**src/rtl/mem_stage_lsu.sv**
```systemverilog
// Memory stage of the 5-stage RISC-V pipeline.
// Issues load/store accesses over a req/ready handshake, aligns store data,
// extends load data, stalls the pipe while memory is busy, and holds the
// M->W pipeline register.
//
// Handshake: dmem_req is held high until a cycle with dmem_ready=1. That
// cycle completes the access, and dmem_rdata is valid in that cycle only.
// The request attributes (addr/we/be/wdata) stay stable while dmem_req=1,
// because upstream holds the _M inputs whenever stall_M=1.
module mem_stage_lsu #(
  parameter int TIMEOUT_CYCLES = 16,
  parameter int CNT_W          = 5
) (
  input  logic        clk,
  input  logic        rst_n,
  input  logic        write_enable_RF_M,
  input  logic        write_enable_dmem_M,
  input  logic        read_enable_dmem_M,
  input  logic [2:0]  funct3_M,
  input  logic [1:0]  write_back_M,
  input  logic [31:0] alu_rsl_M,
  input  logic [31:0] wd_M,
  input  logic [31:0] imm_extended_M,
  input  logic [4:0]  rd_M,
  input  logic [31:0] pc4_M,
  output logic        dmem_req,
  output logic        dmem_we,
  output logic [31:0] dmem_addr,
  output logic [3:0]  dmem_be,
  output logic [31:0] dmem_wdata,
  input  logic        dmem_ready,
  input  logic [31:0] dmem_rdata,
  output logic        stall_M,
  output logic        write_enable_RF_W,
  output logic [1:0]  write_back_W,
  output logic [31:0] alu_rsl_W,
  output logic [31:0] imm_extended_W,
  output logic [4:0]  rd_W,
  output logic [31:0] pc4_W,
  output logic [31:0] read_data_W,
  output logic        misalign_W,
  output logic        bus_err_W,
  output logic        fsm_state
);

  typedef enum logic {
    S_IDLE = 1'b0,
    S_WAIT = 1'b1
  } state_t;

  localparam logic [CNT_W-1:0] CNT_LAST = CNT_W'(TIMEOUT_CYCLES - 1);

  state_t           state, state_nx;
  logic [CNT_W-1:0] cnt, cnt_nx;

  logic        is_store, is_load, acc, misalign, acc_ok;
  logic [1:0]  size;
  logic        req_raw, stall_raw, complete, timeout;
  logic [31:0] rdata_sh, ld_ext, st_wdata;
  logic [3:0]  st_be;

  // A store wins when both enables are set.
  assign is_store = write_enable_dmem_M;
  assign is_load  = read_enable_dmem_M & ~write_enable_dmem_M;
  assign acc      = write_enable_dmem_M | read_enable_dmem_M;
  assign size     = funct3_M[1:0];

  // Access-size and alignment decode; size 2'b11 is treated as a word.
  always_comb begin
    misalign = 1'b0;
    if (acc) begin
      if (size == 2'b01)
        misalign = alu_rsl_M[0];
      else if (size[1])
        misalign = (alu_rsl_M[1:0] != 2'b00);
    end
  end

  assign acc_ok = acc & ~misalign;

  // State and wait-counter register.
  always_ff @(posedge clk or negedge rst_n) begin
    if (!rst_n) begin
      state <= S_IDLE;
      cnt   <= '0;
    end else begin
      state <= state_nx;
      cnt   <= cnt_nx;
    end
  end

  // Next state, request, stall, completion and timeout decode.
  always_comb begin
    state_nx  = state;
    cnt_nx    = cnt;
    req_raw   = 1'b0;
    stall_raw = 1'b0;
    complete  = 1'b0;
    timeout   = 1'b0;
    case (state)
      S_IDLE: begin
        if (acc_ok) begin
          req_raw = 1'b1;
          if (dmem_ready) begin
            complete = 1'b1;
          end else begin
            stall_raw = 1'b1;
            state_nx  = S_WAIT;
            cnt_nx    = '0;
          end
        end
      end
      S_WAIT: begin
        req_raw = 1'b1;
        if (dmem_ready) begin
          complete = 1'b1;
          state_nx = S_IDLE;
          cnt_nx   = '0;
        end else if (cnt == CNT_LAST) begin
          // Give up: release the pipe so the faulting instruction retires
          // into W as a bus error.
          timeout  = 1'b1;
          state_nx = S_IDLE;
          cnt_nx   = '0;
        end else begin
          stall_raw = 1'b1;
          cnt_nx    = cnt + 1'b1;
        end
      end
      default: begin
        state_nx = S_IDLE;
        cnt_nx   = '0;
      end
    endcase
  end

  // Reset must silence the bus and the stall at once, even with a live _M access.
  assign dmem_req   = req_raw & rst_n;
  assign stall_M    = stall_raw & rst_n;
  assign dmem_we    = dmem_req & write_enable_dmem_M;
  assign dmem_addr  = {alu_rsl_M[31:2], 2'b00};
  assign dmem_be    = (dmem_req & is_store) ? st_be : 4'b0000;
  assign dmem_wdata = st_wdata;
  assign fsm_state  = (state == S_WAIT);

  // Store lane enables and lane-replicated store data.
  always_comb begin
    st_be    = 4'b1111;
    st_wdata = wd_M;
    case (size)
      2'b00: begin
        st_be    = 4'b0001 << alu_rsl_M[1:0];
        st_wdata = {4{wd_M[7:0]}};
      end
      2'b01: begin
        st_be    = alu_rsl_M[1] ? 4'b1100 : 4'b0011;
        st_wdata = {2{wd_M[15:0]}};
      end
      default: begin
        st_be    = 4'b1111;
        st_wdata = wd_M;
      end
    endcase
  end

  assign rdata_sh = dmem_rdata >> {alu_rsl_M[1:0], 3'b000};

  // Load lane select and sign/zero extension (funct3[2] = unsigned).
  always_comb begin
    ld_ext = rdata_sh;
    case (size)
      2'b00:   ld_ext = funct3_M[2] ? {24'b0, rdata_sh[7:0]}
                                    : {{24{rdata_sh[7]}}, rdata_sh[7:0]};
      2'b01:   ld_ext = funct3_M[2] ? {16'b0, rdata_sh[15:0]}
                                    : {{16{rdata_sh[15]}}, rdata_sh[15:0]};
      default: ld_ext = rdata_sh;
    endcase
  end

  // M->W register: a bubble while stalled, otherwise the instruction retires.
  always_ff @(posedge clk or negedge rst_n) begin
    if (!rst_n) begin
      write_enable_RF_W <= 1'b0;
      write_back_W      <= '0;
      alu_rsl_W         <= '0;
      imm_extended_W    <= '0;
      rd_W              <= '0;
      pc4_W             <= '0;
      read_data_W       <= '0;
      misalign_W        <= 1'b0;
      bus_err_W         <= 1'b0;
    end else if (stall_M) begin
      write_enable_RF_W <= 1'b0;
      write_back_W      <= '0;
      alu_rsl_W         <= '0;
      imm_extended_W    <= '0;
      rd_W              <= '0;
      pc4_W             <= '0;
      read_data_W       <= '0;
      misalign_W        <= 1'b0;
      bus_err_W         <= 1'b0;
    end else begin
      write_enable_RF_W <= write_enable_RF_M & ~misalign & ~timeout;
      write_back_W      <= write_back_M;
      alu_rsl_W         <= alu_rsl_M;
      imm_extended_W    <= imm_extended_M;
      rd_W              <= rd_M;
      pc4_W             <= pc4_M;
      read_data_W       <= (complete & is_load) ? ld_ext : 32'b0;
      misalign_W        <= misalign;
      bus_err_W         <= timeout;
    end
  end

endmodule

```
**config.mk**
```make
export PLATFORM = ihp-sg13g2
export DESIGN_NAME = mem_stage_lsu
export DESIGN_NICKNAME = d
export VERILOG_FILES = /design/src/rtl/mem_stage_lsu.sv
export SDC_FILE = /design/constraint.sdc
export NUM_CORES = 1
export LEC_CHECK = 0
export BUFFER_PORTS_ARGS = -buffer_cell sg13g2_buf_2
export CELL_PAD_IN_SITES_DETAIL_PLACEMENT = 0
export CELL_PAD_IN_SITES_GLOBAL_PLACEMENT = 2
export CORE_UTILIZATION = 32
export CTS_BUF_LIST = sg13g2_buf_4
export DETAILED_ROUTE_END_ITERATION = 16
export PLACE_DENSITY = 0.95
export SETUP_SLACK_MARGIN = 0.3
export SLEW_MARGIN = 20
export SYNTH_ARGS = -nofsm -noshare
export SYNTH_HDL_FRONTEND = slang
export SYNTH_SLANG_ARGS = --single-unit
```
**constraint.sdc**
```tcl
create_clock -name clk -period 2.81 [get_ports clk]
set_input_delay 0.1405 -clock clk [delete_from_list [all_inputs] [get_ports clk]]
set_output_delay 0.1405 -clock clk [all_outputs]
set_load 0.005 [all_outputs]
```
==> run metrics, run 1 <==
switching share of power 17.6%; Peak VDD IR ~0.0042 V; floorplan die area around 50000 µm²; maximum clock insertion buffer count 3; summed instance area of the synthesized netlist 11400 µm²; Vert. Die Dim 224 µm; HPWL after DPL around 27000 µm; slew of the pin with the lowest slew margin 0.427 ns; Final Cell Area 17100 µm²; arrival time of data at the critical path endpoint 1.49 ns; TritonCTS clock tree done; # setup viols final 0; portion of the post-synthesis area used by sequential elements 61.9%; Die X-Extent 224 µm; synthesis-stage register bit count 144; antenna violations before repair 0; cell family with the largest share of critical-path delay compound AO/OA/AOI/OAI gates; DRC violation count after routing 0; unique cell type count in the Yosys netlist 26; effective utilization at floorplan 32.7%; number of antenna cells inserted 0; number of buffers and inverters on the critical path 2; final hold violations 0; kind of path behind the tightest hold check in2reg; ratio of final minimum period to clock period 58.2%; # Taps 0; share of final-layout standard cells stronger than drive strength 1 about 44%; stage delay of the slowest cell on the critical path 0.23 ns; part of the total power dissipated in sequential elements 61.8%; all-layer global routing usage 9.20%; post-synthesis instance total 541; unrepaired setup endpoints after global routing false; worst-skew pair later-pin latency 0.39 ns; MaxCap Viol Count 0; clock sinks 144; cell leakage power 1250 nW; count of buffers inserted at the top-level ports 383; net switching power figure about 0.83 mW; CTS clock-pin slew for the worst setup and hold paths 0.04 ns; Final Wtd Congestion between 0.6 and 0.7; nature of the critical path endpoint output pin; aggregate routed wire length 35600 µm; required time reported for the critical path endpoint 2.67 ns; detailed-routing iteration count for the pre-antenna-repair pass 4; max frequency 612 MHz; kind of start point of the critical path register; Starting DRT DRC Count 340; cell with the largest stage delay on the worst path sg13g2_dfrbpq_1; failing checks fanout limit; vias in the first global route about 6000; nets@finish between 1000 and 1500; CTS root buffer sg13g2_buf_4; Routed wire per std cell 32.5 µm; combinational group share of total power roughly an eighth; internal power of the cells 3.88 mW; Area Growth Syn to Fin 50.4%; global route total overflow 0; instance area after placement approximately 14000 µm²; Via Count 5860; slew margin rel. 83.0%; CP Cell Sequence nand4_1, o21ai_1, a21oi_2, buf_1, buf_2; number of max-slew violations in the final report 0; count of H-tree levels built during CTS 5; Clk pwr share 25.3%; Inserted Clock Buffers 49; placement row count between 40 and 50; pins over their fanout limit 1; outcome complete, but fails checks; post-layout min period 1.64 ns; final clock skew 0.00876 ns; setup total negative slack 0 ns; maximum number of pins on one net before global-route repair 17; flip-flop cell with the highest count after synthesis sg13g2_dfrbpq_1; number of gates given a new drive strength after cts 0; ratio of routed vias to standard cells 5.35; remaining antenna violation count after routing 0; number of primary I/O pins 386; top fanout value on the critical path 7; wire length of the first global-routing pass 50700 µm; critical setup path kind reg2out; power per cell area 275 nW/µm²; placeable core region 34900 µm²; average instance area after synthesis 21.1 µm²; number of warnings reported in the yosys synthesis log 1
## power groups by stage
stage	registers [mW]	logic [mW]	clock network (mW)
2_1_floorplan	2.94	0.220	0
3_3_place_gp	2.94	0.491	0
3_5_place_dp	2.94	0.494	0
4_1_cts	2.91	0.600	1.21
5_1_grt	2.92	0.653	1.32
6_report	2.91	0.606	1.20
## cells by family after synthesis
family,count (synthesis),synth area share [%]
AOI/OAI and AO/OA,71,5.99
buffers and inverters,85,8.71
DFF,144,61.9
muxes,41,6.53
other,1,0.0637
and+or+nand+nor,199,16.8
## repair_timing
| item | 4_1_cts | 5_1_grt |
|---|---|---|
| setup buffers | 0 | 0 |
| hold buffers | 119 | 1 |
| hold endpoints to repair | 120 | 1 |
| setup endpoints to repair | 0 | 0 |
## state kept, by name, summed over array words and instances, names as in the netlist
register / count
imm_extended_W: 32
bus_err_W: 1
alu_rsl_W: 32
rd_W: 5
read_data_W: 32
misalign_W: 1
write_enable_RF_W: 1
pc4_W: 32
fsm_state: 1
write_back_W: 2
cnt: 5
## tightest hold or removal path, delay by kind of cell
kind                   cells  cell delay, ns
and+or+nand+nor            2            0.10
muxes                      1            0.09
buffers and inverters      1            0.05
## placed cells by master, fill, tap and decap left out, drive strengths merged
master	synthesis	layout
nor3	12	12
nor2	25	25
buf	77	494
a21o	5	5
dlygate4sd3	0	120
nand3	3	3
nand2	27	27
dfrbpq	144	144
nand3b	1	1
or2	1	1
o21ai	14	14
nor2b	115	115
a22oi	8	8
mux2	41	41
and2	2	2
tielo	1	2
a21oi	44	44
nand2b	9	9
nand4	4	4
inv	8	24
## layer usage
metal | wire length, µm | GRT usage, % | vias up
Metal2 | 19900 | 24.7 | 2789
Metal3 | 14700 | 13.3 | 130
Metal4 | 986 | 0.122 | 4
Metal1 | - | - | 2937
Metal5 | 12 | 0 | -
## synthesized netlist by cell type, types with 6 or more instances
cell type	number	share of area, %
sg13g2_mux2_1	41	6.5
sg13g2_nor2_1	25	1.6
sg13g2_nor3_1	6	0.48
sg13g2_nor2b_1	75	6.0
sg13g2_nor2b_2	40	4.5
sg13g2_buf_2	8	0.64
sg13g2_o21ai_1	14	1.1
sg13g2_buf_8	10	2.1
sg13g2_nand2_1	27	1.7
sg13g2_dfrbpq_1	144	62
sg13g2_inv_1	8	0.38
sg13g2_nor3_2	6	0.86
sg13g2_a21oi_1	43	3.4
sg13g2_a22oi_1	8	0.76
sg13g2_buf_1	51	3.2
sg13g2_nand2b_1	9	0.72
## final timing paths
check	start	to	slack, ns	cells past startpoint
max	cnt[0]$_DFFE_PN0P_	stall_M	1.17	5
min	dmem_rdata[5]	read_data_W[5]$_DFF_PN0_	0.06	4
max reg2reg	cnt[0]$_DFFE_PN0P_	imm_extended_W[7]$_DFF_PN0_	1.32	7
min reg2reg	cnt[4]$_DFFE_PN0P_	cnt[4]$_DFFE_PN0P_	0.29	2
max in group asynchronous	rst_n	imm_extended_W[27]$_DFF_PN0_	1.69	6
min in group asynchronous	rst_n	fsm_state$_DFF_PN0_	0.14	2
## area by class of cell
type / count / area, µm²
Clock buffer: 49 / 711
Tie cell: 2 / 14.5
Sequential cell: 144 / 7050
Fill cell: 1943 / 17700
Timing Repair Buffer: 565 / 5880
Multi-Input combinational cell: 311 / 3340
Clock inverter: 16 / 87.1
Inverter: 8 / 43.5
## stage by stage
stage / total power, mW / hold slack [ns] / worst slack [ns] / util [%] / instances
after floorplan: 3.16 / 0.193 / 1.77 / - / 542
after global placement: 3.43 / 0.273 / 1.23 / 41.2 / 910
after detailed placement: 3.43 / 0.283 / 1.17 / 41.2 / 910
after CTS: 4.72 / 0.00488 / 1.12 / 49.1 / 1094
after global routing: 4.89 / 0.0121 / 0.941 / 49.2 / 1095
final: 4.72 / 0.0560 / 1.17 / 49.2 / 1095
Note: power is estimated with default switching activity, not from simulation.
==> run 2, diff against run 1 <==
Settings changed: CORE_UTILIZATION 32 to 29, PLACE_DENSITY 0.95 to 0.93.
Clock period 2.81 ns to 1.55 ns, I/O delays scaled along.
==> run metrics, run 2 (synthesis results as in run 1) <==
ratio of final minimum period to clock period 85.5%; Area Growth Syn to Fin 54.6%; TritonCTS clock tree done; HPWL after DPL 26500 µm (-0.20%); outcome complete, but fails checks; Placed Instances 917 (+0.77%); vias in the first global route 6268 (+3.7%); wire length of the first global-routing pass 51200 µm (+1.0%); cell leakage power 1480 nW (+18%); worst-skew pair later-pin latency 0.39 ns (about the same); final std cells w/o fill 1125 (+2.7%); Peak VDD IR 0.00734 V (+73%); Die X-Extent 233 µm (+4.3%); CP Cell Sequence nand4_1, o21ai_1, a21oi_2, buf_8, buf_16, buf_8; required time reported for the critical path endpoint 1.47 ns (-1.20 ns); Routed wire per std cell 31.9 µm (-1.8%); Inserted Clock Buffers 49 (unchanged); Worst path most repeated cell sg13g2_buf_8; DRC violation count after routing 0 (unchanged); max frequency 755 MHz; power per cell area 490 nW/µm² (+78%); Starting DRT DRC Count 310 (-8.8%); Vert. Die Dim 233 µm (+4.3%); antenna violations before repair 0 (unchanged); pins over their fanout limit 1 (unchanged); unrepaired setup endpoints after global routing true; final hold violations 0 (unchanged); # setup viols final 0 (unchanged); placeable core region 38900 µm² (+12%); share of final-layout standard cells stronger than drive strength 1 44.8% (+1.1 points); cell with the largest stage delay on the worst path sg13g2_dfrbpq_2; final clock skew 0.0115 ns (+0.00274 ns); effective utilization at floorplan 29.3% (-3.4 points); CTS clock-pin slew for the worst setup and hold paths 0.04 ns (about the same); slew margin rel. 86.5% (+3.5 points); aggregate routed wire length 35900 µm (+0.92%); nature of the critical path endpoint output pin; maximum clock insertion buffer count 3 (unchanged); most frequent standard cell in the layout excluding fill and tap cells sg13g2_buf_2; slew of the pin with the lowest slew margin 0.338 ns (-0.0884 ns); clock sinks 144 (unchanged); arrival time of data at the critical path endpoint 1.25 ns (-0.24 ns); critical setup path kind reg2out; kind of path behind the tightest hold check in2reg; Final Wtd Congestion 0.605 (-1.8%); Via Count 5907 (+0.80%); floorplan die area 54400 µm² (+8.7%); number of max-slew violations in the final report 0 (unchanged); stage delay of the slowest cell on the critical path 0.19 ns (-0.04 ns); ratio of routed vias to standard cells 5.25 (-1.9%); nets@finish 1287 (+2.4%); global route total overflow 0 (unchanged); number of primary I/O pins 386 (unchanged); setup total negative slack 0 ns (unchanged); kind of start point of the critical path register; failing checks fanout limit; maximum number of pins on one net before global-route repair 17 (unchanged); number of antenna cells inserted 0 (unchanged); MaxCap Viol Count 0 (unchanged); detailed-routing iteration count for the pre-antenna-repair pass 4 (unchanged); all-layer global routing usage 8.49% (-0.71 points); count of H-tree levels built during CTS 5 (unchanged); top fanout value on the critical path 2 (-5); leading cell types in the layout, fill and taps excluded 390 x sg13g2_buf_2, 139 x sg13g2_dfrbpq_1, 131 x sg13g2_dlygate4sd3_1, 75 x sg13g2_nor2b_1, 61 x sg13g2_buf_1; post-layout min period between 1 and 1.5 ns; # Taps 0 (unchanged); placement row count 52 (+6.1%); count of buffers inserted at the top-level ports 383 (unchanged); CTS root buffer sg13g2_buf_4; remaining antenna violation count after routing 0 (unchanged)
## run 2: path summary, 6_finish.rpt
kind,from,endpoint,slack [ns],cells after the start
min,dmem_rdata[23],read_data_W[23]$_DFF_PN0_,0.03,4
max in group asynchronous,rst_n,imm_extended_W[31]$_DFF_PN0_,0.52,5
max reg2reg,cnt[0]$_DFFE_PN0P_,imm_extended_W[31]$_DFF_PN0_,0.30,8
min in group asynchronous,rst_n,fsm_state$_DFF_PN0_,0.31,2
min reg2reg,cnt[4]$_DFFE_PN0P_,cnt[4]$_DFFE_PN0P_,0.28,2
max,cnt[0]$_DFFE_PN0P_,stall_M,0.23,6
## run 2: final cells by class
class,count,area [µm²]
clock buffers,49,711
multi-input cells,311,3340
inverters,8,43.5
tie cells,2,14.5
flip-flops and latches,144,7060
clock inverters,16,87.1
fillers,2256,21300
repair buffers,595,6360
## run 2: layer usage
metal   GRT usage, %  vias up  wire length (µm)
Metal5             0        -                 4
Metal4         0.377        2              1090
Metal3          12.4      136             14800
Metal2          22.2     2779             20000
Metal1             -     2990                 -
## run 2: what timing repair did
item	in CTS	in global routing
resized for setup	14	14
hold buffers	131	0
pin swaps	4	2
endpoints found under the setup margin	18	82
endpoints found under the hold margin	134	0
setup buffers	9	3
## run 2: where the power goes
group | total (mW) | switching [mW] | internal, mW
sequential | 5.28 | 0.0466 | 5.23
combinational | 1.17 | 0.487 | 0.681
clock | 2.19 | 1.01 | 1.18
## run 2: per-stage QoR
stage / util, % / total power, mW / area [µm²] / worst slack, ns / hold WS (ns)
floorplan: - / 5.73 / 11400 / 0.510 / 0.130
global placement: 37.2 / 6.22 / 14500 / 0.312 / 0.232
detailed placement: 37.2 / 6.23 / 14500 / 0.259 / 0.231
CTS: 45.1 / 8.61 / 17500 / 0.220 / 0.00432
global route: 45.3 / 8.95 / 17600 / 0.0992 / 0.00636
finish: 45.3 / 8.64 / 17600 / 0.225 / 0.0303
## run 2: worst max-delay path: cells and delay by family (launching register included)
family	cells	cell delay, ns
AO/OA/AOI/OAI	2	0.28
buffers and inverters	3	0.24
flip-flops	1	0.19
AND/OR/NAND/NOR	1	0.16
==> run 3, diff against run 2 <==
Settings changed: BUFFER_PORTS_ARGS -buffer_cell sg13g2_buf_2 to not set, CORE_UTILIZATION 29 to 39, DONT_BUFFER_PORTS set to 1, PLACE_DENSITY 0.93 to not set, PLACE_DENSITY_LB_ADDON set to 0.1.
==> run metrics, run 3 (synthesis results as in run 1) <==
outcome complete, but fails checks; failing checks hold timing, fanout limit; maximum clock insertion buffer count 3 (unchanged); Inserted Clock Buffers 49 (unchanged); final std cells w/o fill 742 (-34%); # Taps 0 (unchanged); setup total negative slack 0 ns (unchanged); final clock skew 0.00904 ns (-0.00246 ns); placement row count 44 (-15%); ratio of final minimum period to clock period 90.3% (+4.9 points); max frequency 714 MHz (-5.4%); # setup viols final 0 (unchanged); nets@finish 904 (-30%); CTS root buffer sg13g2_buf_4; aggregate routed wire length 31100 µm (-13%); DRC violation count after routing 0 (unchanged); Routed wire per std cell 41.9 µm (+31%); termination of the worst setup path fsm_state$_DFF_PN0_; worst hold slack -0.163 ns (-0.194 ns); capturing point of the worst reg2reg path fsm_state$_DFF_PN0_; top fanout value on the critical path 2 (unchanged); slew margin rel. 81.0% (-5.5 points); r2r setup slk 0.15 ns (-0.15 ns); Final Cell Area 14300 µm² (-19%); kind of start point of the critical path register; all-layer global routing usage 9.23% (+0.74 points); Vert. Die Dim 206 µm (-12%); Final Wtd Congestion 0.681 (+12%); worst reg2reg path startpoint cnt[0]$_DFFE_PN0P_; most frequent standard cell in the layout excluding fill and tap cells sg13g2_dlygate4sd3_1; number of max-slew violations in the final report 0 (unchanged); placeable core region 28300 µm² (-27%); effective utilization at floorplan 40.2% (+11 points); ratio of routed vias to standard cells 6.05 (+15%); wire length of the first global-routing pass 41900 µm (-18%); clock sinks 144 (unchanged); net switching power figure 1.36 mW (-12%); Peak VDD IR 0.00497 V (-32%); switching share of power 16.5% (-1.3 points); post-layout min period 1.40 ns (+0.0752 ns); unrepaired setup endpoints after global routing true; pins over their fanout limit 3 (+2); number of cells on the worst reg-to-reg path 14 (+6); antenna violations before repair 1 (+1); part of the total power dissipated in sequential elements 64.8% (+3.7 points); worst-skew pair later-pin latency 0.39 ns (about the same); Clk pwr share 26.6% (+1.2 points); detailed-routing iteration count for the pre-antenna-repair pass 4 (unchanged); number of antenna cells inserted 0 (unchanged); origin of the worst setup path cnt[0]$_DFFE_PN0P_; combinational group share of total power 8.6% (-4.9 points); slew of the pin with the lowest slew margin 0.475 ns (+0.137 ns); power per cell area 575 nW/µm² (+17%); critical setup path kind reg2reg; instance area after placement 10700 µm² (-26%); vias in the first global route 4615 (-26%); internal power of the cells 6.86 mW (-3.3%); Area Growth Syn to Fin 25.6%; nature of the critical path endpoint register; TritonCTS clock tree done; CTS clock-pin slew for the worst setup and hold paths 0.04 ns (about the same); number of filler cells placed in the layout 1533 (-32%); arrival time of data at the critical path endpoint 1.67 ns (+0.42 ns); number of primary I/O pins 386 (unchanged); share of final-layout standard cells stronger than drive strength 1 15.6% (-29 points); Final Power 8.22 mW (-4.8%); remaining antenna violation count after routing 0 (unchanged); required time reported for the critical path endpoint 1.82 ns (+0.35 ns); Starting DRT DRC Count 167 (-46%); floorplan die area 42400 µm² (-22%); kind of path behind the tightest hold check in2async; leading cell types in the layout, fill and taps excluded 158 x sg13g2_dlygate4sd3_1, 140 x sg13g2_dfrbpq_1, 75 x sg13g2_nor2b_1, 53 x sg13g2_buf_4, 42 x sg13g2_a21oi_1; final hold violations 135 (+135); Placed Instances 498 (-46%); MaxCap Viol Count 0 (unchanged); maximum number of pins on one net before global-route repair 148 (+131); Die X-Extent 206 µm (-12%); cell leakage power 995 nW (-33%); count of buffers inserted at the top-level ports 0 (-100%); global route total overflow 0 (unchanged); Via Count 4488 (-24%); HPWL after DPL 21500 µm (-19%); count of H-tree levels built during CTS 5 (unchanged)
[run 3: worst max-delay path, stage by stage (launching register included)]
cell and delay, ns:
sg13g2_dfrbpq_2 0.19, sg13g2_nand4_1 0.15, sg13g2_o21ai_1 0.16, sg13g2_buf_1 0.10, sg13g2_buf_1 0.06, sg13g2_buf_1 0.06, sg13g2_buf_1 0.06, sg13g2_buf_1 0.07
sg13g2_buf_2 0.08, sg13g2_buf_1 0.06, sg13g2_buf_1 0.06, sg13g2_buf_1 0.06, sg13g2_buf_1 0.07, sg13g2_buf_2 0.07, sg13g2_a21oi_2 0.05
[run 3: layout make-up]
type                       count  area (µm²)  share of cell area, %
multi-input combinational    311        3340                   23.4
clock inverter                16        87.1                  0.609
sequential                   144        7060                   49.3
clock buffer                  49         711                   4.97
timing repair buffer         212        3050                   21.3
inverter                       8        43.5                  0.304
tie                            2        14.5                  0.101
[run 3: worst min-delay path by stage]
stage / depth (start not counted) / to / startpoint
final: 0 / cnt[2]$_DFFE_PN0P_ / rst_n
after global routing: 0 / cnt[2]$_DFFE_PN0P_ / rst_n
after CTS: 2 / read_data_W[6]$_DFF_PN0_ / alu_rsl_M[0]
after detailed placement: 1 / fsm_state$_DFF_PN0_ / dmem_ready
after global placement: 1 / fsm_state$_DFF_PN0_ / dmem_ready
after floorplan: 1 / fsm_state$_DFF_PN0_ / dmem_ready
[run 3: metal layers]
layer   wire (µm)  track usage [%]
Metal2      16000             21.9
Metal3      14600             15.5
Metal4        384            0.178
Metal5         28                0
[run 3: power by group through the flow]
stage	Combinational (mW)	Clock [mW]	Sequential, mW
5_1_grt	0.765	2.40	5.35
3_3_place_gp	0.369	0	5.39
2_1_floorplan	0.399	0	5.33
6_report	0.706	2.19	5.33
4_1_cts	0.601	2.21	5.33
3_5_place_dp	0.371	0	5.39
[run 3: timing repair]
action / 4_1_cts / 5_1_grt
hold endpoints to repair: 165 / 37
setup buffers: 18 / 3
hold buffers: 117 / 41
cloned: 0 / 0
endpoints found under the setup margin: 67 / 30
resized for setup: 8 / 9
pin swaps: 3 / 3
[run 3: per-stage QoR]
stage	setup slack (ns)	util [%]
global placement	0.288	37.8
finish	0.150	50.5
global route	0.0588	50.5
floorplan	0.510	-
CTS	0.229	47.9
detailed placement	0.225	37.8
